Note: the PDK is modified. The flow below ran on IHP SG13G2 with a modified .lib file, in which the cells' delays, pin capacitances and power were randomly rescaled. The results are therefore not those of the original IHP SG13G2. The other PDK files (.lef, .gds, wire RC) are unchanged.

===== config.mk =====
export PLATFORM = ihp-sg13g2
export DESIGN_NAME = spi_master_tx
export DESIGN_NICKNAME = d
export VERILOG_FILES = /design/src/rtl/spi_pkg.sv /design/src/rtl/spi_sclk_gen.sv /design/src/rtl/spi_master_tx.sv
export SDC_FILE = /design/constraint.sdc
export NUM_CORES = 1
export LEC_CHECK = 0
export BUFFER_PORTS_ARGS = -buffer_cell sg13g2_buf_1
export CORE_MARGIN = 30
export CORE_UTILIZATION = 40
export DETAILED_ROUTE_END_ITERATION = 10
export LIB_FILES = /design/modified/sg13g2_stdcell_typ_1p20V_25C.lib
export SLEW_MARGIN = 20
export SYNTH_ARGS = -nofsm -noshare
export SYNTH_HDL_FRONTEND = slang
export SYNTH_SLANG_ARGS = --single-unit

===== constraint.sdc =====
create_clock -name clk -period 0.9 [get_ports clk]
set_input_delay 0.225 -clock clk [delete_from_list [all_inputs] [get_ports clk]]
set_output_delay 0.225 -clock clk [all_outputs]
set_load 0.01 [all_outputs]

===== src/rtl/spi_pkg.sv =====
// Shared definitions for the write-only SPI master.
//   spi_state_e  : transfer FSM states
//   SPI_DATA_W   : default word length in bits
//   SPI_CLK_DIV  : default number of clk cycles per SCLK half-period
package spi_pkg;

  localparam int SPI_DATA_W  = 12;
  localparam int SPI_CLK_DIV = 10;

  typedef enum logic [1:0] {
    IDLE  = 2'd0,
    SHIFT = 2'd1,
    DONE  = 2'd2
  } spi_state_e;

endpackage


===== src/rtl/spi_sclk_gen.sv =====
// SCLK generator: half-period counter that toggles sclk every CLK_DIV clks
// while enabled, and holds count 0 / sclk low while disabled.
// Ports:
//   clk, rst   : system clock, async active-high reset
//   enable     : run the counter (high while shifting)
//   sclk       : registered serial clock, idles low
//   rise_stb   : high on the clk edge at which sclk goes 0 -> 1
//   fall_stb   : high on the clk edge at which sclk goes 1 -> 0
module spi_sclk_gen
  import spi_pkg::*;
#(
  parameter int CLK_DIV = SPI_CLK_DIV
) (
  input  logic clk,
  input  logic rst,
  input  logic enable,
  output logic sclk,
  output logic rise_stb,
  output logic fall_stb
);

  localparam int CNT_W = $clog2(CLK_DIV) + 1;
  localparam logic [CNT_W-1:0] TERM = CNT_W'(CLK_DIV - 1);

  logic [CNT_W-1:0] cnt_q, cnt_d;
  logic             sclk_q, sclk_d;
  logic             tc;

  // Strobes are decoded from the terminal count so the FSM acts on the same
  // edge that toggles sclk; mosi therefore changes exactly with the fall.
  always_comb begin
    tc       = enable && (cnt_q == TERM);
    rise_stb = tc && !sclk_q;
    fall_stb = tc && sclk_q;
    cnt_d    = cnt_q;
    sclk_d   = sclk_q;
    if (!enable) begin
      cnt_d  = '0;
      sclk_d = 1'b0;
    end else if (tc) begin
      cnt_d  = '0;
      sclk_d = ~sclk_q;
    end else begin
      cnt_d  = cnt_q + CNT_W'(1);
    end
  end

  always_ff @(posedge clk or posedge rst) begin
    if (rst) begin
      cnt_q  <= '0;
      sclk_q <= 1'b0;
    end else begin
      cnt_q  <= cnt_d;
      sclk_q <= sclk_d;
    end
  end

  assign sclk = sclk_q;

endmodule


===== src/rtl/spi_master_tx.sv =====
// Write-only SPI master, mode 0, MSB first. One DATA_W-bit word per
// transfer, framed by an active-low chip select.
// Ports:
//   clk, rst : system clock, async active-high reset
//   start    : transfer request, sampled while idle
//   din      : word to send, captured when start is accepted
//   cs       : chip select, active low
//   mosi     : serial data out
//   done     : one-clk pulse as cs returns high
//   sclk     : serial clock, idles low
//
// state | meaning
// IDLE  | cs high, waiting for start
// SHIFT | cs low, sclk running, one bit per sclk period
// DONE  | cs high again, done pulse for one clk
module spi_master_tx
  import spi_pkg::*;
#(
  parameter int DATA_W  = SPI_DATA_W,
  parameter int CLK_DIV = SPI_CLK_DIV
) (
  input  logic              clk,
  input  logic              rst,
  input  logic              start,
  input  logic [DATA_W-1:0] din,
  output logic              cs,
  output logic              mosi,
  output logic              done,
  output logic              sclk
);

  localparam int BIT_W = $clog2(DATA_W) + 1;
  localparam logic [BIT_W-1:0] LAST_BIT = BIT_W'(DATA_W - 1);

  spi_state_e        state_q, state_d;
  logic [DATA_W-1:0] shift_q, shift_d;
  logic [BIT_W-1:0]  bit_cnt_q, bit_cnt_d;
  logic              cs_q, cs_d;
  logic              mosi_q, mosi_d;
  logic              done_q, done_d;
  logic              fall_stb;
  // The slave samples on the rising edge; the master has nothing to do there.
  logic              rise_stb_unused;

  spi_sclk_gen #(
    .CLK_DIV (CLK_DIV)
  ) u_sclk_gen (
    .clk      (clk),
    .rst      (rst),
    .enable   (state_q == SHIFT),
    .sclk     (sclk),
    .rise_stb (rise_stb_unused),
    .fall_stb (fall_stb)
  );

  always_comb begin
    state_d   = state_q;
    shift_d   = shift_q;
    bit_cnt_d = bit_cnt_q;
    cs_d      = cs_q;
    mosi_d    = mosi_q;
    done_d    = 1'b0;
    case (state_q)
      IDLE: begin
        cs_d   = 1'b1;
        mosi_d = 1'b0;
        if (start) begin
          shift_d   = din;
          cs_d      = 1'b0;
          mosi_d    = din[DATA_W-1];
          bit_cnt_d = '0;
          state_d   = SHIFT;
        end
      end
      SHIFT: begin
        if (fall_stb) begin
          bit_cnt_d = bit_cnt_q + BIT_W'(1);
          if (bit_cnt_q == LAST_BIT) begin
            state_d = DONE;
            cs_d    = 1'b1;
            mosi_d  = 1'b0;
            done_d  = 1'b1;
          end else begin
            shift_d = shift_q << 1;
            mosi_d  = shift_d[DATA_W-1];
          end
        end
      end
      DONE: begin
        state_d = IDLE;
        cs_d    = 1'b1;
        mosi_d  = 1'b0;
      end
      default: begin
        state_d = IDLE;
        cs_d    = 1'b1;
        mosi_d  = 1'b0;
      end
    endcase
  end

  always_ff @(posedge clk or posedge rst) begin
    if (rst) begin
      state_q   <= IDLE;
      shift_q   <= '0;
      bit_cnt_q <= '0;
      cs_q      <= 1'b1;
      mosi_q    <= 1'b0;
      done_q    <= 1'b0;
    end else begin
      state_q   <= state_d;
      shift_q   <= shift_d;
      bit_cnt_q <= bit_cnt_d;
      cs_q      <= cs_d;
      mosi_q    <= mosi_d;
      done_q    <= done_d;
    end
  end

  assign cs   = cs_q;
  assign mosi = mosi_q;
  assign done = done_q;

endmodule


===== ihp-sg13g2_excerpts/config.mk =====
# Excerpt of ihp-sg13g2/config.mk
# The design's config.mk overrides what is set with ?=.
export DONT_USE_CELLS += \
sg13g2_lgcp_1 \
sg13g2_sighold \
sg13g2_slgcp_1 \
sg13g2_dfrbp_2
export MIN_ROUTING_LAYER    ?= Metal2
export MAX_ROUTING_LAYER    ?= Metal5

===== ihp-sg13g2_excerpts/tech.lef =====
# Excerpt of ihp-sg13g2/lef/sg13g2_tech.lef
LAYER Metal1
  TYPE ROUTING ;
  DIRECTION HORIZONTAL ;
  PITCH 0.42 ;
  WIDTH 0.16 ;
END Metal1
LAYER Metal2
  TYPE ROUTING ;
  DIRECTION VERTICAL ;
  PITCH 0.48 ;
  WIDTH 0.20 ;
END Metal2
LAYER Metal3
  TYPE ROUTING ;
  DIRECTION HORIZONTAL ;
  PITCH 0.42 ;
  WIDTH 0.20 ;
END Metal3
LAYER Metal4
  TYPE ROUTING ;
  DIRECTION VERTICAL ;
  PITCH 0.48 ;
  WIDTH 0.20 ;
END Metal4
LAYER Metal5
  TYPE ROUTING ;
  DIRECTION HORIZONTAL ;
  PITCH 0.42 ;
  WIDTH 0.20 ;
END Metal5
# Excerpt of ihp-sg13g2/lef/sg13g2_stdcell.lef
SITE CoreSite
  CLASS CORE ;
  SIZE 0.48 BY 3.78 ;
END CoreSite

===== ihp-sg13g2_excerpts/setRC.tcl =====
# Excerpt of ihp-sg13g2/setRC.tcl
# kohm/um and pF/um, for estimates until the routed wires are extracted.
set_layer_rc -layer Metal2 -resistance 2.53519E-03 -capacitance 1.69121E-04
set_layer_rc -layer Metal3 -resistance 1.54329E-03 -capacitance 1.82832E-04
set_layer_rc -layer Metal4 -resistance 6.31424E-04 -capacitance 1.66454E-04
set_layer_rc -layer Metal5 -resistance 6.84051E-04 -capacitance 8.57431E-05
set_wire_rc -signal -resistance 2.07259E-03 -capacitance 1.73072E-04
set_wire_rc -clock -resistance 2.48603E-03 -capacitance 1.44812E-04

===== ihp-sg13g2_excerpts/modified/cells.lib =====
/* Modified .lib (not the original IHP SG13G2 values) */
/* An excerpt, not the whole library; the values are the modified ones that the flow read. Cells:
   for some kinds of gate, the type with the most instances after synthesis of run 1. It also covers
   part of the worst setup path after layout of run 1. Some of that path's arcs have their delay
   table, with only the index points near the path's slews and loads. Where several tables fit an
   arc's edges, the slowest sets its delay; tables that set no delay on this path are left out.
   Further tables are examples, with their first few index points only. Everything else is left out.
   */
/* /design/modified/sg13g2_stdcell_typ_1p20V_25C.lib (modified) */
library (sg13g2_stdcell_typ_1p20V_25C) {
  delay_model : table_lookup;
  capacitive_load_unit (1,pf);
  leakage_power_unit : "1pW";
  time_unit : "1ns";
  voltage_unit : "1V";
  nom_voltage : 1.2;
  power_lut_template (POWER_7x7ds1) {
    variable_1 : input_transition_time;
    variable_2 : total_output_net_capacitance;
  }
  lu_table_template (TIMING_DELAY_7x7ds1) {
    variable_1 : input_net_transition;
    variable_2 : total_output_net_capacitance;
  }
  power_lut_template (passive_POWER_7x1ds1) {
    variable_1 : input_transition_time;
  }
  cell (sg13g2_a21oi_1) {
    area : 9.072;
    cell_leakage_power : 100.74;
    pin (Y) {
      direction : "output";
      function : "!((A1*A2)+B1)";
      timing () {
        related_pin : "A1";
        timing_sense : negative_unate;
        timing_type : combinational;
        cell_rise (TIMING_DELAY_7x7ds1) {
          index_1 ("0.0186, 0.0966");
          index_2 ("0.001, 0.0234, 0.039");
          values ( \
            "0.0248624, 0.0947126, 0.14243", \
            "0.0385033, 0.111916, 0.159858" \
          );
        }
      }
      internal_power () {
        related_pin : "B1";
        rise_power (POWER_7x7ds1) {
          index_1 ("0.0186, 0.0966");
          index_2 ("0.001, 0.0234");
          values ( \
            "0.00372608, 0.00446951", \
            "0.00362731, 0.00405602" \
          );
        }
      }
    }
    pin (A1) {
      direction : "input";
      capacitance : 0.00349615;
    }
    pin (A2) {
      direction : "input";
      capacitance : 0.00353741;
    }
    pin (B1) {
      direction : "input";
      capacitance : 0.00333882;
    }
  }
  cell (sg13g2_and2_1) {
    area : 9.072;
    cell_leakage_power : 89.4465;
    pin (X) {
      direction : "output";
      function : "(A*B)";
      timing () {
        related_pin : "A";
        timing_sense : positive_unate;
        timing_type : combinational;
        cell_rise (TIMING_DELAY_7x7ds1) {
          index_1 ("0.0186, 0.0966");
          index_2 ("0.001, 0.0234");
          values ( \
            "0.0483972, 0.0986099", \
            "0.0718957, 0.122819" \
          );
        }
      }
    }
    pin (A) {
      direction : "input";
      capacitance : 0.00292394;
    }
    pin (B) {
      direction : "input";
      capacitance : 0.00291654;
    }
  }
  cell (sg13g2_buf_1) {
    area : 7.2576;
    pin (X) {
      direction : "output";
      function : "A";
      timing () {
        related_pin : "A";
        timing_sense : positive_unate;
        timing_type : combinational;
        cell_rise (TIMING_DELAY_7x7ds1) {
          index_1 ("0.0186, 0.0966, 0.174");
          index_2 ("0.039, 0.0648, 0.108");
          values ( \
            "0.13188, 0.19158, 0.291304", \
            "0.160086, 0.219693, 0.31957", \
            "0.177905, 0.237612, 0.337355" \
          );
        }
      }
    }
    pin (A) {
      direction : "input";
      capacitance : 0.00228602;
    }
  }
  cell (sg13g2_buf_4) {
    area : 14.5152;
    cell_leakage_power : 182.171;
    pin (X) {
      direction : "output";
      function : "A";
    }
    pin (A) {
      direction : "input";
      capacitance : 0.00373917;
    }
  }
  cell (sg13g2_dfrbpq_1) {
    area : 48.9888;
    cell_leakage_power : 301.204;
    pin (Q) {
      direction : "output";
      function : "IQ";
      timing () {
        related_pin : "CLK";
        timing_sense : non_unate;
        timing_type : rising_edge;
        cell_rise (TIMING_DELAY_7x7ds1) {
          index_1 ("0.0186, 0.0966");
          index_2 ("0.001, 0.0234, 0.039");
          values ( \
            "0.0797191, 0.112994, 0.135085", \
            "0.0988803, 0.132448, 0.154598" \
          );
        }
      }
    }
    pin (CLK) {
      direction : "input";
      capacitance : 0.00268659;
      internal_power () {
        rise_power (passive_POWER_7x1ds1) {
          index_1 ("0.0186, 0.0966, 0.174");
          values ( \
            "0.0118201, 0.0114067, 0.011435" \
          );
        }
      }
    }
    pin (D) {
      direction : "input";
      capacitance : 0.00137703;
    }
    pin (RESET_B) {
      direction : "input";
      capacitance : 0.00493406;
    }
    ff (IQ,IQN) {
      clear : "RESET_B'";
      clocked_on : "CLK";
      next_state : "D";
    }
  }
  cell (sg13g2_inv_1) {
    area : 5.4432;
    cell_leakage_power : 63.0032;
    pin (Y) {
      direction : "output";
      function : "!(A)";
      timing () {
        related_pin : "A";
        timing_sense : negative_unate;
        timing_type : combinational;
        cell_rise (TIMING_DELAY_7x7ds1) {
          index_1 ("0.0186, 0.0966");
          index_2 ("0.001, 0.0234, 0.039");
          values ( \
            "0.0125445, 0.0517871, 0.0781636", \
            "0.0242984, 0.0777012, 0.105129" \
          );
        }
      }
    }
    pin (A) {
      direction : "input";
      capacitance : 0.0026954;
    }
  }
  cell (sg13g2_mux2_1) {
    area : 18.144;
    cell_leakage_power : 270.973;
    pin (X) {
      direction : "output";
      function : "(!S*A0)+(S*A1)";
      timing () {
        related_pin : "S";
        timing_sense : negative_unate;
        timing_type : combinational;
        when : "(A0 * !A1)";
        cell_fall (TIMING_DELAY_7x7ds1) {
          index_1 ("0.0186, 0.0966, 0.174");
          index_2 ("0.001, 0.0234, 0.039");
          values ( \
            "0.113658, 0.167841, 0.197465", \
            "0.141033, 0.195158, 0.224882", \
            "0.158478, 0.212505, 0.242352" \
          );
        }
      }
      internal_power () {
        related_pin : "S";
        rise_power (POWER_7x7ds1) {
          index_1 ("0.0186, 0.0966, 0.174");
          index_2 ("0.001, 0.0234");
          values ( \
            "0.0142505, 0.0148481", \
            "0.0141071, 0.0146744", \
            "0.0140581, 0.0145142" \
          );
        }
      }
    }
    pin (A0) {
      direction : "input";
      capacitance : 0.00383716;
    }
    pin (A1) {
      direction : "input";
      capacitance : 0.00398076;
    }
    pin (S) {
      direction : "input";
      capacitance : 0.00696943;
    }
  }
  cell (sg13g2_nand2_1) {
    area : 7.2576;
    cell_leakage_power : 52.8096;
    pin (Y) {
      direction : "output";
      function : "!(A*B)";
    }
    pin (A) {
      direction : "input";
      capacitance : 0.00282821;
    }
    pin (B) {
      direction : "input";
      capacitance : 0.00291856;
    }
  }
  cell (sg13g2_nand4_1) {
    area : 10.8864;
    pin (Y) {
      direction : "output";
      function : "!(A*B*C*D)";
      timing () {
        related_pin : "C";
        timing_sense : negative_unate;
        timing_type : combinational;
        cell_fall (TIMING_DELAY_7x7ds1) {
          index_1 ("0.0186, 0.0966, 0.174");
          index_2 ("0.001, 0.0234");
          values ( \
            "0.0641437, 0.208262", \
            "0.0849204, 0.232553", \
            "0.099438, 0.253668" \
          );
        }
      }
    }
    pin (A) {
      direction : "input";
      capacitance : 0.00281361;
    }
    pin (B) {
      direction : "input";
      capacitance : 0.00295013;
    }
    pin (C) {
      direction : "input";
      capacitance : 0.00296849;
    }
    pin (D) {
      direction : "input";
      capacitance : 0.00293935;
    }
  }
  cell (sg13g2_nor2_1) {
    area : 7.2576;
    cell_leakage_power : 72.1434;
    pin (Y) {
      direction : "output";
      function : "!(A+B)";
      timing () {
        related_pin : "A";
        timing_sense : negative_unate;
        timing_type : combinational;
        cell_rise (TIMING_DELAY_7x7ds1) {
          index_1 ("0.0186, 0.0966");
          index_2 ("0.001, 0.0234");
          values ( \
            "0.0226519, 0.0933752", \
            "0.0354297, 0.110182" \
          );
        }
      }
    }
    pin (A) {
      direction : "input";
      capacitance : 0.00377044;
    }
    pin (B) {
      direction : "input";
      capacitance : 0.00361963;
    }
  }
  cell (sg13g2_o21ai_1) {
    area : 9.072;
    cell_leakage_power : 81.0496;
    pin (Y) {
      direction : "output";
      function : "!((A1+A2)*B1)";
      timing () {
        related_pin : "A2";
        timing_sense : negative_unate;
        timing_type : combinational;
        cell_rise (TIMING_DELAY_7x7ds1) {
          index_1 ("0.0966, 0.174");
          index_2 ("0.001, 0.0234, 0.039");
          values ( \
            "0.0588913, 0.168835, 0.24101", \
            "0.0727231, 0.192153, 0.264621" \
          );
        }
      }
    }
    pin (A1) {
      direction : "input";
      capacitance : 0.00441673;
    }
    pin (A2) {
      direction : "input";
      capacitance : 0.00437619;
    }
    pin (B1) {
      direction : "input";
      capacitance : 0.00420462;
    }
  }
  cell (sg13g2_or2_1) {
    area : 9.072;
    cell_leakage_power : 90.767;
    pin (X) {
      direction : "output";
      function : "(A+B)";
      timing () {
        related_pin : "A";
        timing_sense : positive_unate;
        timing_type : combinational;
        cell_rise (TIMING_DELAY_7x7ds1) {
          index_1 ("0.0186, 0.0966");
          index_2 ("0.001, 0.0234, 0.039");
          values ( \
            "0.0349474, 0.0758514, 0.10278", \
            "0.0579888, 0.0992174, 0.126179" \
          );
        }
      }
    }
    pin (A) {
      direction : "input";
      capacitance : 0.002765;
    }
    pin (B) {
      direction : "input";
      capacitance : 0.00257277;
    }
  }
  cell (sg13g2_xnor2_1) {
    area : 14.5152;
    cell_leakage_power : 214.244;
    pin (Y) {
      direction : "output";
      function : "!(A^B)";
      timing () {
        related_pin : "A";
        timing_sense : non_unate;
        timing_type : combinational;
        cell_rise (TIMING_DELAY_7x7ds1) {
          index_1 ("0.0186, 0.0966");
          index_2 ("0.001, 0.0234, 0.039");
          values ( \
            "0.0304618, 0.104392, 0.154754", \
            "0.0458852, 0.122406, 0.172972" \
          );
        }
      }
    }
    pin (A) {
      direction : "input";
      capacitance : 0.00545314;
    }
    pin (B) {
      direction : "input";
      capacitance : 0.00493566;
    }
  }
}

Results with the modified .lib:
Word level (Yosys, flattened, before mapping)
Index checks and enable logic that the tools add are counted.
- register bits: 27
- output and inout port bits: 4
- multiplexer cells: 26
- equality and inequality tests: 8
- add/subtract/negate cells: 2
- reductions and logical operators: 8
- bitwise operators: 1
- operator list (cell ; count):
    $mux W11 ; 3
    $pmux W11 S2 ; 1
    $mux W5 ; 4
    $mux W1 ; 11
    $add A5 B1 Y5 const B ; 2
    $eq A5 B4 Y1 const B ; 2
    $ne A2 B2 Y1 const B ; 5
    $pmux W5 S2 ; 1
    $mux W2 ; 3
    $reduce_and A3 Y1 ; 2
    $pmux W1 S2 ; 2
    $pmux W2 S2 ; 1
    $reduce_and A4 Y1 ; 1
    $eq A2 B1 Y1 const B ; 1
    $logic_and A1 B1 Y1 ; 2
    $logic_not A2 Y1 ; 1
    $reduce_and A2 Y1 ; 1
    $reduce_bool A2 Y1 ; 1
    $not A1 Y1 ; 1

Logic depth before layout (Yosys ltp)
Gate-level depths: netlist of run 1.
- depth in word-level cells: 5
- gate-level depth with buffers: 7
- gate-level depth less buffers: 4

By module
From an unflattened synthesis of run 1, not the netlist that was laid out.
- cells, all modules: 120
- area total of the unflattened synthesis: 2395.0 sq um
- by module, submodules not included (module ; times used ; cells each ; area an instance (sq um)):
    spi_master_tx ; 1 ; 90 ; 1863.4
    spi_sclk_gen ; 1 ; 30 ; 531.6

Worst setup path after synthesis of run 1
Ideal clock, no wire load.
- path type: register to register
- start: register state_q[0]
- end: register shift_q[10]
- cell stages (with the launch flop): 8
- setup time: 61 ps
- arrival: 729 ps
- required time: 839 ps
- slack: 110 ps
- cell sequence: dfrbpq_1 nor2b_2 buf_8 nand4_1 buf_4 o21ai_1 buf_8 mux2_1
- word-level cells in the longest chain between the ends: 5
- elaborated cells between the ends (all ways): 10
- classes of those cells: eq/ne (4); mux (1); reduce/logical (5)
- RTL lines (element ; line ; text):
    start: declaration ; spi_master_tx.sv:35 ; spi_state_e state_q, state_d;
    start signal: assignment ; spi_master_tx.sv:111 ; state_q <= state_d;
    $eq A2 B1 Y1 ; spi_master_tx.sv:50, spi_master_tx.sv:63 ;
    $logic_and A1 B1 Y1 ; spi_sclk_gen.sv:32 ; tc = enable && (cnt_q == TERM);
    $logic_and A1 B1 Y1 ; spi_sclk_gen.sv:34 ; fall_stb = tc && sclk_q;
    $ne A2 B2 Y1 (no source line) ; -- ;
    $reduce_and A4 Y1 (no source line) ; -- ;
    end signal: assignment ; spi_master_tx.sv:112 ; shift_q <= shift_d;
    end: declaration ; spi_master_tx.sv:36 ; logic [DATA_W-1:0] shift_q, shift_d;
Several ways; a longest one is shown, not always the timed one.
A chain may end at the register's enable or synchronous reset.

Final worst setup path of run 1
- start: register u_sclk_gen.cnt_q[0]
- end: register shift_q[6]
- word-level cells in the longest chain between the ends: 5
- RTL lines (element ; line ; text):
    start: declaration ; spi_sclk_gen.sv:25 ; logic [CNT_W-1:0] cnt_q, cnt_d;
    start signal: assignment ; spi_sclk_gen.sv:53 ; cnt_q <= cnt_d;
    $eq A5 B4 Y1 ; spi_sclk_gen.sv:32 ;
    $logic_and A1 B1 Y1 ; spi_sclk_gen.sv:32 ;
    $logic_and A1 B1 Y1 ; spi_sclk_gen.sv:34 ;
    $ne A2 B2 Y1 (no source line) ; -- ;
    $reduce_and A4 Y1 (no source line) ; -- ;
Every way passes these cells.

The excerpt's cells in the synthesized netlist of run 1
- cells by type (cell type ; count ; total area (sq um)):
    dfrbpq_1 ; 27 ; 1322.7
    mux2_1 ; 16 ; 290.3
    nor2_1 ; 11 ; 79.8
    a21oi_1 ; 9 ; 81.6
    inv_1 ; 7 ; 38.1
    o21ai_1 ; 6 ; 54.4
    nand2_1 ; 6 ; 43.5
    buf_4 ; 3 ; 43.5
    and2_1 ; 3 ; 27.2
    xnor2_1 ; 2 ; 29.0
    nand4_1 ; 2 ; 21.8
    or2_1 ; 2 ; 18.1
    buf_1 ; 1 ; 7.3
    other types (14) ; 28 ; 377.4
    all cells ; 123 ; 2434.9

Worst setup path after layout of run 1, arc by arc
Loads are pin plus wire capacitance. Wire resistance can move a delay away from a plain table lookup.
- path type: register to register
- launch clock arrival: 0.1549 ns
- arcs (cell type ; arc ; transitions ; wire delay to the input (ns) ; input transition (ns) ; load capacitance (pF) ; arc delay (ns)):
    dfrbpq_1 ; CLK -> Q ; rise -> rise ; 0.0000 ; 0.0366 ; 0.0339 ; 0.1321
    and2_1 ; A -> X ; rise -> rise ; 0.0004 ; 0.0728 ; 0.0046 ; 0.0729
    nand4_1 ; C -> Y ; rise -> fall ; 0.0000 ; 0.0243 ; 0.0097 ; 0.1215
    o21ai_1 ; A2 -> Y ; fall -> rise ; 0.0001 ; 0.1122 ; 0.0073 ; 0.0933
    buf_1 ; A -> X ; rise -> rise ; 0.0001 ; 0.0772 ; 0.0413 ; 0.1580
    mux2_1 ; S -> X ; rise -> fall ; 0.0005 ; 0.1437 ; 0.0043 ; 0.1597
- arrival: 0.8935 ns
- required time: 0.9985 ns
- slack: 0.1050 ns

Results with the modified .lib:
==> out/results.ini, run 1 <==
[synthesis]
yosysWarningCount = 1
synth.distinct_cells = 27
synth_area_per_cell_um2 = 19.80
syn-num-nets = 138
netlist_area_um2 = 2435
syn_inst = 123
yosysSeqAreaShare = 0.5432
synth_seq_cells = 27

[floorplan]
coreArea_um2 = 5879
row_count = 20
fp.dieH_um = 138.0
die_w_um = 138.0
dieArea_um2 = 19050
io_pins = 19
tapCellCount = 0
start_util = 0.4142

[sta]
skew_ns = 0.001776
final.period_utilization = 0.8833
slew_headroom = 0.8992
min_period_ns = 0.7950
hold_violations = 0
worst-slew-pin-transition_ns = 0.2527
worst_slack_ns = 0.1050
maxSlewViolCount = 0
setup_viol = 0
fmax_ghz = 1.258
drv_fanout = 0
fin_tns_setup_ns = 0
rsz0062_at_grt = false

[flow_run]
maxCapViolCount = 0

[critical_path]
end_kind = flip-flop
crit_arrival_ns = 0.89
critPathKind = reg2reg
crit_path_start_kind = flip-flop
crit_fanout = 8
worstPathCellList = and2_1 -> nand4_1 -> o21ai_1 -> buf_1 -> mux2_1
crit_required_ns = 1.00
path_buf_inv = 1
critical-path-slowest-cell = buf_1
slowest_delay_ns = 0.16
crit_family = simple AND/OR/NAND/NOR gates

[cts]
cts_tree = done
clk_path_buf_depth = 2
cts.clk_slew.worst_paths_ns = 0.04
postCtsSetupRepairBufs = 0
insertion_delay_ns = 0.16
cts_root_buf = buf_4
hold_buffers = 0
cts_buffers = 5
numClockSinks = 27
cts_resized = 0
cts_max_level = 2

[cells_and_area]
finalNetCount = 170
area_growth_pct = 8.495
antenna_cells = 0
final_layout_size_suffix_gt1_frac = 0.08442

[routing]
dr.first_iter.drc_count = 40
dr.pass1.iters = 4
routedWlPerCell_um = 25.12
drc = 0
detail-route-antenna-nets = 0
wirelength_mm = 3.869
vias_per_cell = 6.045
vias = 931

[place]
hpwl_mm = 3.094
portBuffers = 18
gp_congestion = 0.4951
post-place-ws_ns = 0.1118

[power_and_ir_drop]
p_clk_frac = 0.155
p_seq_frac = 0.624
power.leakage_nw = 158.3
ir_worst_vdd_mv = 11.64
finalPower_w = 0.004008
internal-power_w = 0.003292
netSwitchingFraction = 0.1786
pwr-share-comb = 0.220
p_per_area_nw_per_um2 = 1517
switchingPower_w = 0.0007159

[status]
status = finished clean

[hold_path]
hold_class = reg2reg

[grt]
grt_first_pass_wirelength_mm = 6.120
groute.usage.overall = 0.02897
grt_overflow = 0
grt_max_degree = 9
grt_pass1_vias = 988
grt_antenna_before_repair = 0

==> worst paths after layout <==
kind                                     startpoint     endpoint  slack (ns)  cells past startpoint
worst max-delay path            u_sclk_gen.cnt_q[0]   shift_q[6]        0.11                      5
worst min-delay path                             cs           cs        0.16                      1
max in group asynchronous                       rst  shift_q[10]        0.47                      3
min in group asynchronous                       rst   shift_q[0]        0.25                      2
worst min register to register                   cs           cs        0.16                      1
worst max register to register  u_sclk_gen.cnt_q[0]   shift_q[6]        0.11                      5
==> worst reg2reg max path, stage by stage (launching register included) <==
cell,delay [ns]
dfrbpq_1,0.13
and2_1,0.07
nand4_1,0.12
o21ai_1,0.09
buf_1,0.16
mux2_1,0.16
==> registers in the layout, indices dropped and copies added (netlist names) <==
name,cells
mosi,1
shift_q,11
done,1
state_q,2
cs,1
bit_cnt_q,5
u_sclk_gen.cnt_q,5
u_sclk_gen.sclk,1
==> kinds of logic (layout without fill, tap and decap cells) <==
family	count (synthesis)	after routing	share of synthesized area
buffers and inverters	13	44	0.05589
and+or+nand+nor	43	43	0.1617
DFF	27	27	0.5432
xor gates and xnor gates	3	3	0.01788
AOI/OAI and AO/OA	16	16	0.06110
muxes	21	21	0.1602
==> per-layer routing <==
metal,GRT usage,vias up,wire length (um)
Metal1,-,510,-
Metal2,0.07031,413,2123
Metal3,0.04801,8,1689
Metal4,0,0,55
Metal5,0,-,0
==> stage by stage <==
stage / instances / hold slack [ns] / util / area (um2)
5_1_grt: 154 / 0.1650 / 0.4494 / 2642
3_3_place_gp: 148 / 0.1510 / 0.4361 / 2564
2_1_floorplan: 123 / 0.1468 / - / 2435
3_5_place_dp: 148 / 0.1515 / 0.4361 / 2564
4_1_cts: 154 / 0.1592 / 0.4494 / 2642
6_report: 154 / 0.1596 / 0.4494 / 2642
==> cell usage after synthesis (all sizes together) <==
library cell | count | area (um2)
dfrbpq | 27 | 1323
mux2 | 21 | 390.1
nor2 | 12 | 90.72
a21oi | 9 | 81.65
inv | 7 | 38.10
buf | 6 | 97.98
nand2 | 6 | 43.55
o21ai | 6 | 54.43
nor3 | 4 | 36.29
nor4 | 4 | 43.55
and2 | 3 | 27.22
nand2b | 3 | 27.22
nand3b | 2 | 25.40
nand4 | 2 | 21.77
nor2b | 2 | 21.77
or2 | 2 | 18.14
xnor2 | 2 | 29.03
a21o | 1 | 12.70
and4 | 1 | 14.52
nand3 | 1 | 9.072
or4 | 1 | 14.52
xor2 | 1 | 14.52
==> cell type report <==
class | count | area, um2
clock buffers | 5 | 72.58
clock inverters | 1 | 5.443
fillers | 357 | 3237
inverters | 7 | 38.10
multi-input cells | 83 | 976.1
flip-flops and latches | 27 | 1323
repair buffers | 31 | 226.8
==> placed cells by master (no fill, tap or decap), drive strengths merged, types with 2 or more instances in the layout <==
cell type	Yosys	final
buf	6	36
dfrbpq	27	27
mux2	21	21
nor2	12	12
a21oi	9	9
inv	7	8
nand2	6	6
o21ai	6	6
nor4	4	4
nor3	4	4
and2	3	3
nand2b	3	3
nand4	2	2
or2	2	2
xnor2	2	2
nand3b	2	2
nor2b	2	2
==> power groups by stage <==
stage                     Sequential, W  Combinational, W  Clock, W
after global placement          0.00251          0.000872         0
after global routing            0.00254          0.000951  0.000676
after floorplan                 0.00247          0.000758         0
after detailed placement        0.00252          0.000881         0
final                           0.00250          0.000884  0.000623
after CTS                       0.00250          0.000894  0.000639
Power figures use the tool's default switching activity.
==> run 2: changes to the inputs <==
--- a/config.mk
+++ b/config.mk
@@ -5,6 +5,7 @@
 export SDC_FILE = /design/constraint.sdc
 export NUM_CORES = 1
 export LEC_CHECK = 0
+export ABC_AREA = 1
 export BUFFER_PORTS_ARGS = -buffer_cell sg13g2_buf_1
 export CORE_MARGIN = 30
 export CORE_UTILIZATION = 40
Results with the modified .lib:
==> out/results.ini, run 2 <==
[cts]
clk_path_buf_depth = 2
cts_buffers = 5
hold_buffers = 0
insertion_delay_ns = 0.16
cts_tree = done
cts.clk_slew.worst_paths_ns = 0.04
postCtsSetupRepairBufs = 0
cts_max_level = 2
cts_root_buf = buf_4
cts_resized = 0
numClockSinks = 27

[sta]
rsz0062_at_grt = false
skew_ns = 0.003301
min_period_ns = 0.7510
slew_headroom = 0.9260
hold_violations = 0
worst_slack_ns = 0.1490
setup_viol = 0
worst-slew-pin-transition_ns = 0.1855
fmax_ghz = 1.332
final.period_utilization = 0.8345
fin_tns_setup_ns = 0
hold_slack_ns = 0.1542
drv_fanout = 0
maxSlewViolCount = 0

[critical_path]
critPathKind = reg2reg
r2r_end = shift_q[2]
crit_path_start_kind = flip-flop
end_kind = flip-flop
r2r-start = bit_cnt_q[0]
crit_fanout = 7
rrSetupSlack_ns = 0.15
crit_arrival_ns = 0.85
crit_required_ns = 1.00
r2r_cells = 7

[synthesis]
yosys.area_share.simple = 0.2847
yosys-top-cells-count = nor2_1 (62), inv_1 (33), dfrbpq_1 (27)
synth_compound_area_frac = 0.08101
synth.top_cell.area_share = 0.5321
netlist_area_um2 = 2486
yosysSeqAreaShare = 0.5321
synth_xor_area_frac = 0.01752
yosys.area.top_type = dfrbpq_1
synth.distinct_cells = 18
ys.flop_type = dfrbpq_1
synth.most_common_cell = nor2_1
synth_seq_cells = 27
syn-num-nets = 193
syn_inst = 178
synth_area_per_cell_um2 = 13.96
muxShareOfSynthArea = 0
synth_comb_area_leader = simple AND/OR/NAND/NOR gates
yosysWarningCount = 1
synth_area_leaders = dfrbpq_1 (53%), nor2_1 (18%), a21oi_1 (7.7%)

[routing]
wirelength_mm = 3.913
vias = 1087
drc = 0
vias_per_cell = 5.201
routedWlPerCell_um = 18.72
dr.pass1.iters = 4
dr.first_iter.drc_count = 40
detail-route-antenna-nets = 0

[floorplan]
tapCellCount = 0
fp.dieH_um = 138.8
start_util = 0.4202
io_pins = 19
coreArea_um2 = 5915
row_count = 20
die_w_um = 138.8
dieArea_um2 = 19270

[grt]
grt_antenna_before_repair = 0
grt_first_pass_wirelength_mm = 6.285
grt_pass1_vias = 1081
groute.usage.overall = 0.02876
grt_max_degree = 9
grt_overflow = 0

[place]
gp_congestion = 0.4886
hpwl_mm = 3.016
portBuffers = 18
post-place-ws_ns = 0.1516

[power_and_ir_drop]
pwr-share-comb = 0.273
p_clk_frac = 0.138
switchingPower_w = 0.001040
netSwitchingFraction = 0.2306
p_per_area_nw_per_um2 = 1643
p_seq_frac = 0.589
internal-power_w = 0.003471
power.leakage_nw = 151.9
ir_worst_vdd_mv = 11.53

[flow_run]
maxCapViolCount = 0

[cells_and_area]
finalNetCount = 225
final_common_cell = nor2_1
fill_cells = 376
final_layout_size_suffix_gt1_frac = 0.05742
final_cell_mix = nor2_1 (62), inv_1 (34), buf_1 (28)
top_register = shift_q
antenna_cells = 0
reg.largest.list = shift_q x11, bit_cnt_q x5, u_sclk_gen.cnt_q x5
area_growth_pct = 10.44
largest_register_ffs = 11

[hold_path]
hp-start = mosi
hold_class = reg2reg
worstHoldEndpoint = mosi
min_path_cells = 2

[status]
status = finished clean

==> run 2: cell families after synthesis <==
group | after synthesis
AOI/OAI and AO/OA | 22
and+or+nand+nor | 89
DFF | 27
buffers and inverters | 37
xor gates and xnor gates | 3
==> run 2: stage by stage <==
step                      area [um2]  total power, W  cells  utilization
after floorplan                 2486        0.003629    178            -
after global placement          2667        0.003901    203       0.4509
after detailed placement        2667        0.003916    203       0.4509
after CTS                       2745        0.004553    209       0.4641
after global routing            2745        0.004762    209       0.4641
final                           2745        0.004511    209       0.4641
==> run 2: final cells by class <==
type                    count  area [um2]  share of cell area
inverters                  33       179.6             0.06543
clock inverters             1       5.443            0.001983
clock buffers               5       72.58             0.02644
repair buffers             29       212.3             0.07733
flip-flops and latches     27        1323              0.4818
multi-input cells         114       952.6              0.3470
==> run 2: layer usage <==
metal / wire length (um) / part of all wire / vias up / track usage
Metal1: - / - / 623 / -
Metal2: 2137 / 0.55 / 449 / 0.07181
Metal3: 1711 / 0.44 / 15 / 0.04604
Metal4: 64 / 0.016 / 0 / 0
Metal5: 0 / 0 / - / 0
==> run 2: critical path: stages, from the launching register on <==
cell	delay, ns
dfrbpq_1	0.11
inv_1	0.02
nor2b_1	0.09
nand2_2	0.12
a21oi_1	0.15
buf_1	0.14
nor2_1	0.03
nor2_1	0.03
==> run 2: how the worst max path moves through the flow <==
stage | from | end | slack, ns | depth (start not counted)
6_report | bit_cnt_q[0] | shift_q[2] | 0.15 | 7
5_1_grt | bit_cnt_q[0] | shift_q[2] | 0.07 | 7
4_1_cts | bit_cnt_q[0] | shift_q[2] | 0.15 | 7
3_5_place_dp | bit_cnt_q[0] | shift_q[2] | 0.15 | 7
3_3_place_gp | bit_cnt_q[0] | shift_q[2] | 0.16 | 7
2_1_floorplan | start | shift_q[10] | 0.24 | 6
==> run 2: power by group through the flow <==
stage	Combinational (W)	Clock [W]	Sequential (W)
CTS	0.00125	0.000642	0.00266
detailed placement	0.00123	0	0.00268
floorplan	0.00100	0	0.00263
finish	0.00123	0.000622	0.00266
global placement	0.00122	0	0.00268
global route	0.00139	0.000675	0.00270
==> run 3: changes to the inputs <==
==> constraint.sdc (replaced) <==
create_clock -name clk -period 0.8 [get_ports clk]
set_input_delay 0.2 -clock clk [delete_from_list [all_inputs] [get_ports clk]]
set_output_delay 0.2 -clock clk [all_outputs]
set_load 0.01 [all_outputs]
Results with the modified .lib:
==> out/results.ini, run 3 (synthesis gave the netlist of run 2 again) <==
[sta]
setup_viol = 0
final.period_utilization = 0.8559
slew_headroom = 0.9336
drv_fanout = 0
fin_tns_setup_ns = 0
rsz0062_at_grt = false
skew_ns = 0.006055
hold_violations = 0
min_period_ns = 0.6847
fmax_ghz = 1.460
maxSlewViolCount = 0
worst-slew-pin-transition_ns = 0.1666

[power_and_ir_drop]
internal-power_w = 0.003922
netSwitchingFraction = 0.2305
p_per_area_nw_per_um2 = 1840
ir_worst_vdd_mv = 13.84
p_clk_frac = 0.139
pwr-share-comb = 0.275
switchingPower_w = 0.001175
power.leakage_nw = 151.1
p_seq_frac = 0.585

[critical_path]
critPathKind = reg2reg
worstPathCellList = inv_1 -> nor2_2 -> nand2_2 -> nor3_2 -> a21oi_1 -> buf_2 -> nor2_1 -> nor2_1
path_buf_inv = 2
path_common_cell = nor2_1
critical-path-slowest-cell = a21oi_1
slowest_delay_ns = 0.12
crit_fanout = 7
crit_family = simple AND/OR/NAND/NOR gates
end_kind = flip-flop
crit_arrival_ns = 0.78
crit_path_start_kind = flip-flop
crit_required_ns = 0.90

[cts]
numClockSinks = 27
cts_resized = 0
hold_buffers = 0
cts_tree = done
postCtsSetupRepairBufs = 0
cts_buffers = 5
cts_max_level = 2
cts_root_buf = buf_4
cts.clk_slew.worst_paths_ns = 0.04
clk_path_buf_depth = 2
insertion_delay_ns = 0.16

[grt]
grt_max_degree = 9
grt_antenna_before_repair = 0
grt_overflow = 0
groute.usage.overall = 0.02938
grt_first_pass_wirelength_mm = 6.480
grt_pass1_vias = 1118

[routing]
drc = 0
metal4_length_um = 35
detail-route-antenna-nets = 0
routedWlPerCell_um = 18.44
wirelength_mm = 3.890
dr.pass1.iters = 3
vias = 1073
dr.first_iter.drc_count = 49
drt-metal2-wl_mm = 2.140
vias_per_cell = 5.085
dr_wl_metal3_mm = 1.714

[floorplan]
die_w_um = 138.8
io_pins = 19
dieArea_um2 = 19270
tapCellCount = 0
start_util = 0.4202
coreArea_um2 = 5915
row_count = 20
fp.dieH_um = 138.8

[status]
status = finished clean

[cells_and_area]
reg.largest.list = shift_q x11, bit_cnt_q x5, u_sclk_gen.cnt_q x5
final_common_cell = nor2_1
area_growth_pct = 11.46
largest_register_ffs = 11
top_register = shift_q
utilization = 0.4684
antenna_cells = 0
final_cell_mix = nor2_1 (62), inv_1 (34), dfrbpq_1 (27), buf_1 (27), a21oi_1 (21)
final_layout_size_suffix_gt1_frac = 0.07109
finalNetCount = 227
fill_cells = 371

[flow_run]
maxCapViolCount = 0

[hold_path]
hold_class = reg2reg

[place]
hpwl_mm = 3.094
portBuffers = 18
gp_congestion = 0.4840

==> run 3: changes by cell type in the layout (fill, tap and decap cells not counted) <==
cell   change
buf_2      +2
buf_4      +1
buf_1      -1
==> run 3: stage by stage <==
step	total power, W	std cells	hold WS (ns)	area (um2)	setup WS, ns
floorplan	0.004083	178	0.1371	2486	0.1661
global placement	0.004411	205	0.1469	2693	0.1217
detailed placement	0.004428	205	0.1481	2693	0.08920
CTS	0.005142	211	0.1558	2771	0.1120
global route	0.005391	211	0.1612	2771	0.03965
finish	0.005097	211	0.1534	2771	0.1153
==> run 3: power by group through the flow <==
| stage | combinational, W | sequential (W) | clock (W) |
|---|---|---|---|
| 4_1_cts | 0.00143 | 0.00299 | 0.000727 |
| 3_3_place_gp | 0.00140 | 0.00301 | 0 |
| 3_5_place_dp | 0.00142 | 0.00301 | 0 |
| 6_report | 0.00140 | 0.00298 | 0.000710 |
| 2_1_floorplan | 0.00113 | 0.00296 | 0 |
| 5_1_grt | 0.00160 | 0.00303 | 0.000763 |
==> run 3: final cells by class <==
| type | count | area, um2 | area share |
|---|---|---|---|
| Clock buffer | 5 | 72.58 | 0.02620 |
| Clock inverter | 1 | 5.443 | 0.001965 |
| Inverter | 33 | 179.6 | 0.06483 |
| Multi-Input combinational cell | 114 | 952.6 | 0.3438 |
| Sequential cell | 27 | 1323 | 0.4774 |
| Timing Repair Buffer | 31 | 237.7 | 0.08579 |
==> run 3: final timing paths <==
kind | startpoint | end | slack, ns | cells after the start
setup / recovery | state_q[0] | shift_q[3] | 0.12 | 8
hold / removal | mosi | mosi | 0.15 | 2
setup reg to reg | state_q[0] | shift_q[3] | 0.12 | 8
hold reg to reg | mosi | mosi | 0.15 | 2
max in group asynchronous | rst | shift_q[2] | 0.40 | 3
min in group asynchronous | rst | state_q[0] | 0.23 | 2
==> run 3: layer usage <==
layer,vias up,GRT usage,share of wire
Metal5,-,0,0
Metal2,440,0.07204,0.55
Metal4,0,0,0.0090
Metal3,6,0.04803,0.44
Metal1,627,-,-
==> run 3: worst min-delay path, delay by kind of cell (launching register included) <==
kind               cells  cell delay, ns
and+or+nand+nor        1            0.03
AOI/OAI and AO/OA      1            0.02
DFF                    1            0.09
